**src/rtl/approx_mul_acc_if.sv**
```systemverilog
// Valid/ready stream bundle between the product source, the approx_mul_acc
// grouping accumulator and its result consumer.
interface approx_mul_acc_if #(
  parameter int ACC_W = 24,
  parameter int CNT_W = 9
);
  logic [15:0]      in_prod;
  logic             in_valid;
  logic             in_last;
  logic             in_ready;
  logic [ACC_W-1:0] out_sum;
  logic [CNT_W-1:0] out_cnt;
  logic             out_ovf;
  logic             out_len_err;
  logic             out_valid;
  logic             out_ready;

  modport master (
    output in_prod, in_valid, in_last, out_ready,
    input  in_ready, out_sum, out_cnt, out_ovf, out_len_err, out_valid
  );

  modport slave (
    input  in_prod, in_valid, in_last, out_ready,
    output in_ready, out_sum, out_cnt, out_ovf, out_len_err, out_valid
  );
endinterface

```
**src/rtl/approx_mul_acc.sv**
```systemverilog
// Groups a stream of 16-bit approximate-multiplier products into sums.
// Optional macro APPROX_ACC_SATURATE_EN clamps the accumulator on overflow.
module approx_mul_acc #(
  parameter int ACC_W   = 24,
  parameter int MAX_LEN = 256
) (
  input  logic           clk,
  input  logic           rst_n,
  approx_mul_acc_if.slave bus
);
  localparam int CNT_W = $clog2(MAX_LEN) + 1;

  typedef enum logic {IDLE, ACCUM} state_t;

  state_t           state;
  logic [ACC_W-1:0] acc;
  logic [CNT_W-1:0] cnt;
  logic             ovf;

  logic [ACC_W-1:0] out_sum_q;
  logic [CNT_W-1:0] out_cnt_q;
  logic             out_ovf_q;
  logic             out_len_err_q;
  logic             out_valid_q;

  logic             in_ready;
  logic             accept;
  logic             closing;
  logic [ACC_W-1:0] acc_base;
  logic [ACC_W-1:0] acc_next;
  logic [ACC_W:0]   sum_ext;
  logic [CNT_W-1:0] cnt_next;
  logic             ovf_base;
  logic             ovf_next;
  logic             carry;

  // The output stage can always take a new result if it is empty or being drained.
  assign in_ready = !out_valid_q | bus.out_ready;
  assign accept   = bus.in_valid & in_ready;

  // A first beat starts from a clean accumulator, so IDLE contributes zero.
  always_comb begin
    acc_base = (state == ACCUM) ? acc : '0;
    ovf_base = (state == ACCUM) & ovf;
    cnt_next = (state == ACCUM) ? cnt + CNT_W'(1) : CNT_W'(1);
    sum_ext  = {1'b0, acc_base} + {{(ACC_W + 1 - 16){1'b0}}, bus.in_prod};
    carry    = sum_ext[ACC_W];
    ovf_next = ovf_base | carry;
`ifdef APPROX_ACC_SATURATE_EN
    acc_next = carry ? '1 : sum_ext[ACC_W-1:0];
`else
    acc_next = sum_ext[ACC_W-1:0];
`endif
    closing  = accept & (bus.in_last | (cnt_next == CNT_W'(MAX_LEN)));
  end

  // Group state and output hold stage; a closing beat overwrites a result being drained.
  always_ff @(posedge clk or negedge rst_n) begin
    if (!rst_n) begin
      state         <= IDLE;
      acc           <= '0;
      cnt           <= '0;
      ovf           <= 1'b0;
      out_sum_q     <= '0;
      out_cnt_q     <= '0;
      out_ovf_q     <= 1'b0;
      out_len_err_q <= 1'b0;
      out_valid_q   <= 1'b0;
    end else begin
      if (closing) begin
        out_valid_q   <= 1'b1;
        out_sum_q     <= acc_next;
        out_cnt_q     <= cnt_next;
        out_ovf_q     <= ovf_next;
        out_len_err_q <= !bus.in_last;
      end else if (out_valid_q & bus.out_ready) begin
        out_valid_q <= 1'b0;
      end

      if (accept) begin
        if (closing) begin
          state <= IDLE;
          acc   <= '0;
          cnt   <= '0;
          ovf   <= 1'b0;
        end else begin
          state <= ACCUM;
          acc   <= acc_next;
          cnt   <= cnt_next;
          ovf   <= ovf_next;
        end
      end
    end
  end

  assign bus.in_ready    = in_ready;
  assign bus.out_sum     = out_sum_q;
  assign bus.out_cnt     = out_cnt_q;
  assign bus.out_ovf     = out_ovf_q;
  assign bus.out_len_err = out_len_err_q;
  assign bus.out_valid   = out_valid_q;
endmodule

```
**src/flat_wrapper.sv**
```systemverilog
// flat-port wrapper written by rule: the top's interface ports become plain ports
module approx_mul_acc_flat 
#(
  parameter int ACC_W   = 24,
  parameter int MAX_LEN = 256
)
  (clk, rst_n, bus_in_prod, bus_in_valid, bus_in_last, bus_out_ready, bus_in_ready, bus_out_sum, bus_out_cnt, bus_out_ovf, bus_out_len_err, bus_out_valid);
  approx_mul_acc_if #(.ACC_W(ACC_W), .CNT_W(9)) bus_i ();
  input  logic clk;
  input  logic rst_n;
  input wire logic [$bits(bus_i.in_prod)-1:0] bus_in_prod;
  input wire logic [$bits(bus_i.in_valid)-1:0] bus_in_valid;
  input wire logic [$bits(bus_i.in_last)-1:0] bus_in_last;
  input wire logic [$bits(bus_i.out_ready)-1:0] bus_out_ready;
  output wire logic [$bits(bus_i.in_ready)-1:0] bus_in_ready;
  output wire logic [$bits(bus_i.out_sum)-1:0] bus_out_sum;
  output wire logic [$bits(bus_i.out_cnt)-1:0] bus_out_cnt;
  output wire logic [$bits(bus_i.out_ovf)-1:0] bus_out_ovf;
  output wire logic [$bits(bus_i.out_len_err)-1:0] bus_out_len_err;
  output wire logic [$bits(bus_i.out_valid)-1:0] bus_out_valid;
  assign bus_i.in_prod = bus_in_prod;
  assign bus_i.in_valid = bus_in_valid;
  assign bus_i.in_last = bus_in_last;
  assign bus_i.out_ready = bus_out_ready;
  assign bus_in_ready = bus_i.in_ready;
  assign bus_out_sum = bus_i.out_sum;
  assign bus_out_cnt = bus_i.out_cnt;
  assign bus_out_ovf = bus_i.out_ovf;
  assign bus_out_len_err = bus_i.out_len_err;
  assign bus_out_valid = bus_i.out_valid;
  approx_mul_acc #(.ACC_W(ACC_W), .MAX_LEN(MAX_LEN)) u_core (.clk(clk), .rst_n(rst_n), .bus(bus_i));
endmodule
```
**config.mk**
```make
export PLATFORM = ihp-sg13g2
export DESIGN_NAME = approx_mul_acc_flat
export DESIGN_NICKNAME = d
export VERILOG_FILES = /design/src/rtl/approx_mul_acc_if.sv /design/src/rtl/approx_mul_acc.sv /design/src/flat_wrapper.sv
export SDC_FILE = /design/constraint.sdc
export NUM_CORES = 1
export LEC_CHECK = 0
export ABC_CLOCK_PERIOD_IN_PS = 2600
export BUFFER_PORTS_ARGS = -buffer_cell sg13g2_buf_4
export CORE_MARGIN = 22
export CORE_UTILIZATION = 60
export CTS_CLUSTER_SIZE = 7
export DETAILED_ROUTE_END_ITERATION = 10
export GPL_ROUTABILITY_DRIVEN = 0
export PLACE_DENSITY_LB_ADDON = 0.1
export SLEW_MARGIN = 10
export SYNTH_ARGS = -nofsm -noshare
export SYNTH_HDL_FRONTEND = slang
export SYNTH_SLANG_ARGS = --single-unit
```
**constraint.sdc**
```tcl
create_clock -name clk -period 2.6 [get_ports clk]
set_input_delay 0 -clock clk [delete_from_list [all_inputs] [get_ports clk]]
set_output_delay 0 -clock clk [all_outputs]
set_load 0.05 [all_outputs]
```
==> impl_metrics.py, run 1 <==
metrics = {
    "outcome": {
        "status": "finished, violations left",
        "violations": "max-fanout violations",
    },
    "setup_path": {
        "crit_type": "flip-flop to flip-flop",
        "cp-start-kind": "flip-flop",
        "endpoint_kind": "flip-flop",
        "path_max_fanout": 6,
        "cp.arrival_ns": 2.57,
        "required_ns": 2.81,
    },
    "global_route": {
        "grt_overflow_total": 0,
        "grt_pass1_wl_um": 28200,
        "grt_max_degree": 17,
        "grt_usage_pct": 8.98,
        "antenna_found_initial": 0,
        "grt_pass1_vias": 4603,
    },
    "yosys": {
        "synth_seq_cells": 71,
        "synth_seq_area_share_pct": 40.0,
        "synth_top_area_share_pct": 40.0,
        "syn_inst": 626,
        "syn_nets": 647,
        "syn-mean-instance-area_um2": 13.9,
        "ys_warn_count": 1,
        "synth_area_leaders": "dfrbpq_1 40%, o21ai_1 9.6%, nand2_1 7.9%, xnor2_1 5.8%, buf_1 3.5%",
        "netlist_area_um2": 8700,
        "ys_types": 32,
        "synth_area_leader_cell": "dfrbpq_1",
    },
    "cells_and_area": {
        "drive_gt1_share_pct": 10.6,
        "fin_nets": 740,
        "antenna_cells": 0,
        "syn2layout_area_growth_pct": 15.7,
        "final_util_pct": 71.6,
    },
    "clock_network": {
        "h-tree-depth": 4,
        "cts_tree": "built",
        "cts_buffers": 17,
        "clkTransAtPathRegs_ns": 0.04,
        "clockRootBuffer": "buf_4",
        "clkSinkCount": 71,
        "clk_path_buf_depth": 2,
        "insertion_delay_ns": 0.34,
    },
    "routing": {
        "drtIter0Drc": 316,
        "wl_per_cell_um": 23.7,
        "via_count": 4608,
        "routed_wl_um": 17200,
        "vias_per_cell": 6.35,
        "ant_nets": 0,
        "drcViolationCount": 0,
        "drt-pass1-iter-count": 4,
    },
    "placement": {
        "hpwl_um": 13300,
        "port_buffers": 57,
    },
    "timing": {
        "setup-tns-final_ns": 0,
        "slew_violations": 0,
        "worstMarginPinSlew_ns": 0.381,
        "drv_fanout": 1,
        "grt_setup_unrepaired": "no",
        "period_share_pct": 90.8,
        "period_minus_slack_ns": 2.36,
        "slew_headroom_pct": 84.8,
        "skew_ns": 0.00737,
        "fmax_ghz": 0.424,
        "hold_viol": 0,
        "finalSetupViolCount": 0,
    },
    "floorplan": {
        "initial_core_util_pct": 61.9,
        "num_rows": 31,
        "n_tap_cell": 0,
        "fp.dieH_um": 164,
        "core_um2": 14100,
        "num_io_pins": 58,
        "die_area_um2": 27000,
        "die_w_um": 164,
    },
    "hold_path": {
        "worstHoldPathType": "primary input to flip-flop",
    },
    "power_and_ir_drop": {
        "p_leak_nw": 312,
        "powerDensity_nw_per_um2": 351,
        "vdd_drop_max_mv": 6.57,
    },
    "job": {
        "max_cap_violations": 0,
    },
}
## area by class of cell
| cell class | instances | area, um^2 |
|---|---|---|
| sequential | 71 | 3480 |
| clock inverter | 9 | 49.0 |
| inverter | 28 | 152 |
| multi-input combinational | 472 | 4560 |
| timing repair buffer | 129 | 1430 |
| clock buffer | 17 | 392 |
| fill | 674 | 4000 |
## power by group
group,internal [W],switching (W)
combinational,0.000353,0.000570
clock,0.000474,0.000323
sequential,0.00171,0.000108
## state kept, by name (all words and copies together) (netlist names)
register / cells
u_core.cnt: 9
u_core.bus.out_len_err: 1
u_core.ovf: 1
u_core.bus.out_cnt: 9
u_core.bus.out_sum: 24
u_core.acc: 24
u_core.bus.out_valid: 1
u_core.bus.out_ovf: 1
u_core.state: 1
## repair_timing
action                                 4_1_cts  5_1_grt
endpoints found under the hold margin       19        0
setup endpoints to repair                    0        3
setup buffers                                0        2
hold buffers                                 9        0
resized for setup                            0        0
## cell usage after synthesis
library cell	number
nand2_1	95
o21ai_1	92
dfrbpq_1	71
buf_1	42
nor2_1	40
xnor2_1	35
a21oi_1	33
inv_1	28
nand3_1	24
nor3_1	23
a22oi_1	22
and2_1	22
a21o_1	17
xor2_1	17
nand2b_1	7
or2_1	7
buf_2	6
nor2b_1	6
nor4_1	6
buf_8	5
nand4_1	5
a221oi_1	4
mux2_1	4
and3_1	3
and4_1	2
buf_4	2
nand3b_1	2
or4_1	2
a21oi_2	1
nand2_2	1
nor4_2	1
or3_1	1
## layer usage
layer	track usage (%)	part of all wire [%]	wire [um]
Metal4	0.0516	3.2	557
Metal5	0	0	0
Metal3	14.0	44	7630
Metal2	23.0	53	9050
## stage by stage
step / instances / setup WS [ns] / instance area [um^2] / hold WS, ns / total power, W
2_1_floorplan: 626 / 0.637 / 8700 / 0.0806 / 0.00247
4_1_cts: 724 / 0.264 / 10100 / 0.00872 / 0.00354
6_report: 726 / 0.240 / 10100 / 0.0192 / 0.00353
3_5_place_dp: 689 / 0.274 / 9460 / 0.180 / 0.00274
5_1_grt: 726 / 0.0666 / 10100 / 0.0128 / 0.00369
3_3_place_gp: 689 / 0.326 / 9460 / 0.180 / 0.00271
## worst paths after layout
path | from | end | slack (ns) | depth (start not counted)
hold / removal | bus_in_valid | u_core.ovf | 0.02 | 4
setup / recovery | u_core.acc[2] | u_core.bus.out_sum[15] | 0.24 | 12
max in group asynchronous | rst_n | u_core.acc[10] | 1.54 | 5
hold reg to reg | u_core.bus.out_sum[7] | u_core.bus.out_sum[7] | 0.29 | 2
setup reg to reg | u_core.acc[2] | u_core.bus.out_sum[15] | 0.24 | 12
min in group asynchronous | rst_n | u_core.bus.out_cnt[5] | 0.22 | 2
## critical path, stage by stage, from the launching register on
cell and delay, ns:
dfrbpq_1 0.23, a221oi_1 0.20, a21oi_1 0.08, a22oi_1 0.22, nor3_1 0.09, nor4_1 0.17
o21ai_1 0.21, a221oi_1 0.28, a22oi_1 0.13, nor3_1 0.17, xnor2_1 0.20, xor2_1 0.19
o21ai_1 0.07
## placed cells by master (no fill, tap or decap)
cell type,n
buf_4,58
a21oi_1,33
or2_1,7
nand3_1,24
dfrbpq_1,71
mux2_1,4
a21oi_2,1
nand2_1,95
a21o_1,17
o21ai_1,92
dlygate4sd3_1,9
and2_1,22
buf_1,63
and4_1,2
nor3_1,23
nand2b_1,7
inv_1,37
xnor2_1,35
nor2b_1,6
or3_1,1
buf_8,16
nor4_2,1
nand4_1,5
nor2_1,40
nand3b_1,2
a221oi_1,4
nand2_2,1
xor2_1,17
nor4_1,6
or4_1,2
a22oi_1,22
and3_1,3
## cell families (layout without fill, tap and decap cells)
group	Yosys count	count (layout)	share of synthesized area (%)
buf+inv	83	183	7.57
xor+xnor	52	52	8.68
compound gates	169	169	19.1
mux	4	4	0.834
flops	71	71	40.0
simple gates	247	247	23.8
(Power assumes the default switching activity.)
==> inputs of run 2 (changes only) <==
Settings changed: GPL_TIMING_DRIVEN set to 0.
==> run 2 against run 1 <==
Effect of this change:
- the run still ends with max-fanout violations unresolved
- sequential share of layout area is 1.1 points lower
- flip-flop and latch count is the same
- critical path depth grew 3
- maximum frequency down 7.1%
- hold slack improved by 0.0098 ns
- global-route usage increased by 1.4 points
- sequential power decreased by 2%
- clock power fell by 0.6%
- combinational power rose by 15%
- critical endpoint is now u_core.bus.out_sum[12]
- largest cell class unchanged
==> impl_metrics.py, run 2 (same netlist as run 1, synthesis figures left out) <==
metrics = {
    "timing": {
        "setup_ws_ns": 0.0585,
        "hold_viol": 0,
        "slew_headroom_pct": 84.6,
        "fmax_ghz": 0.393,
        "period_minus_slack_ns": 2.54,
        "drv_fanout": 1,
        "slew_violations": 0,
        "worstMarginPinSlew_ns": 0.387,
        "setup-tns-final_ns": 0,
        "finalSetupViolCount": 0,
        "period_share_pct": 97.7,
        "skew_ns": 0.00524,
    },
    "power_and_ir_drop": {
        "p_leak_nw": 295,
        "p_total_w": 0.00362,
        "p_int_w": 0.00258,
        "pwr-share-seq_pct": 48.9,
        "sw_frac_of_total_pct": 28.7,
        "p_clk_share_pct": 21.9,
        "netSwitchingPower_w": 0.00104,
        "power_frac_comb_pct": 29.2,
        "powerDensity_nw_per_um2": 348,
        "vdd_drop_max_mv": 13.1,
    },
    "floorplan": {
        "core_um2": 14100,
        "num_io_pins": 58,
        "fp.dieH_um": 164,
        "num_rows": 31,
        "die_area_um2": 27000,
        "die_w_um": 164,
        "n_tap_cell": 0,
        "initial_core_util_pct": 61.9,
    },
    "cells_and_area": {
        "layout_common_cells": "95 x nand2_1, 94 x buf_1, 92 x o21ai_1",
        "multi_input_area_um2": 4580,
        "fillers": 662,
        "syn2layout_area_growth_pct": 19.5,
        "seqCellArea_um2": 3480,
        "drive_gt1_share_pct": 11.5,
        "final_cells": 764,
        "fin_area_um2": 10400,
        "antenna_cells": 0,
        "final_common_cell": "nand2_1",
        "fin_nets": 778,
    },
    "clock_network": {
        "cts_buffers": 17,
        "clkTransAtPathRegs_ns": 0.04,
        "insertion_delay_ns": 0.34,
        "clockRootBuffer": "buf_4",
        "h-tree-depth": 4,
        "clkSinkCount": 71,
        "cts_tree": "built",
        "clk_path_buf_depth": 2,
    },
    "placement": {
        "dpl_cell_area_um2": 9720,
        "dp_slack_ns": -0.0155,
        "dp.cells": 720,
        "hpwl_um": 15700,
        "port_buffers": 47,
    },
    "global_route": {
        "antenna_found_initial": 0,
        "grt_max_degree": 17,
        "grt_pass1_vias": 4817,
        "grt_usage_pct": 10.3,
        "grt_pass1_wl_um": 31700,
        "grt_overflow_total": 0,
    },
    "routing": {
        "drtIter0Drc": 457,
        "drt-pass1-iter-count": 4,
        "drcViolationCount": 0,
        "ant_nets": 0,
        "vias_per_cell": 6.49,
        "via_count": 4955,
        "wl_per_cell_um": 26.4,
        "routed_wl_um": 20100,
    },
    "setup_path": {
        "cp-start-kind": "flip-flop",
        "critPathCapture": "u_core.bus.out_sum[12]",
        "crit_path_start": "u_core.acc[2]",
        "cp.arrival_ns": 2.75,
        "endpoint_kind": "flip-flop",
        "worst_r2r_path_depth": 15,
        "r2r_slack_ns": 0.06,
        "regToRegEndpoint": "u_core.bus.out_sum[12]",
        "required_ns": 2.81,
        "crit_type": "flip-flop to flip-flop",
        "timing.rr.start": "u_core.acc[2]",
        "path_max_fanout": 8,
    },
    "outcome": {
        "violations": "max-fanout violations",
        "status": "finished, violations left",
    },
    "hold_path": {
        "worstHoldPathType": "primary input to flip-flop",
        "hp-start": "bus_in_prod[12]",
    },
    "job": {
        "max_cap_violations": 0,
    },
}
==> run 2: changes by cell type in the layout (fill, tap and decap cells not counted), sizes merged <==
cell / previous run / this run
buf: 137 / 176
dlygate4sd3: 9 / 8
==> run 2: routing by layer <==
metal	routed length, um	global-route usage, %
Metal5	10	0
Metal4	1580	0.516
Metal3	8800	16.0
Metal2	9750	26.1
==> run 2: layout make-up <==
cell class	count	share of cell area [%]
Buffer	55	4.87
Clock buffer	17	3.77
Clock inverter	9	0.471
Inverter	28	1.47
Multi-Input combinational cell	472	44.1
Sequential cell	71	33.5
Timing Repair Buffer	112	11.9
==> run 2: stage by stage <==
| stage | util (%) | hold WS [ns] |
|---|---|---|
| final | 73.9 | 0.0290 |
| after global routing | 73.9 | 0.0118 |
| after CTS | 73.3 | 0.0138 |
| after detailed placement | 69.1 | 0.180 |
| after global placement | 66.7 | 0.183 |
| after floorplan | - | 0.0806 |
==> run 2: worst min-delay path by stage <==
stage,end,slack (ns),cells past startpoint
final,u_core.bus.out_sum[12],0.03,3
after global routing,u_core.bus.out_sum[12],0.01,3
after CTS,u_core.bus.out_sum[12],0.01,3
after detailed placement,u_core.bus.out_len_err,0.18,2
after global placement,u_core.bus.out_len_err,0.18,2
after floorplan,u_core.bus.out_len_err,0.08,1
==> run 2: power by group through the flow <==
stage	clock [W]	sequential [W]	combinational, W
3_5_place_dp	0	0.00178	0.00102
4_1_cts	0.000805	0.00177	0.00103
2_1_floorplan	0	0.00191	0.000560
5_1_grt	0.000852	0.00178	0.00114
6_report	0.000792	0.00177	0.00106
3_3_place_gp	0	0.00178	0.000953
==> run 2: worst max-delay path, cell delays in order, from the launching register on <==
cell      delay, ns
dfrbpq_1       0.17
buf_4          0.07
buf_1          0.13
a221oi_1       0.20
a21o_1         0.15
nor4_2         0.06
o21ai_1        0.12
a21oi_1        0.09
a221oi_1       0.29
o21ai_1        0.17
buf_1          0.13
o21ai_1        0.11
nand4_1        0.25
xnor2_1        0.17
and3_1         0.10
or4_1          0.20
==> run 2: repair_timing <==
action / 4_1_cts / 5_1_grt
endpoints found under the setup margin: 1 / 34
resized for setup: 0 / 7
pin swaps: 1 / 8
gates cloned: 0 / 0
setup buffers: 1 / 9
hold buffers: 8 / 0
endpoints found under the hold margin: 17 / 0
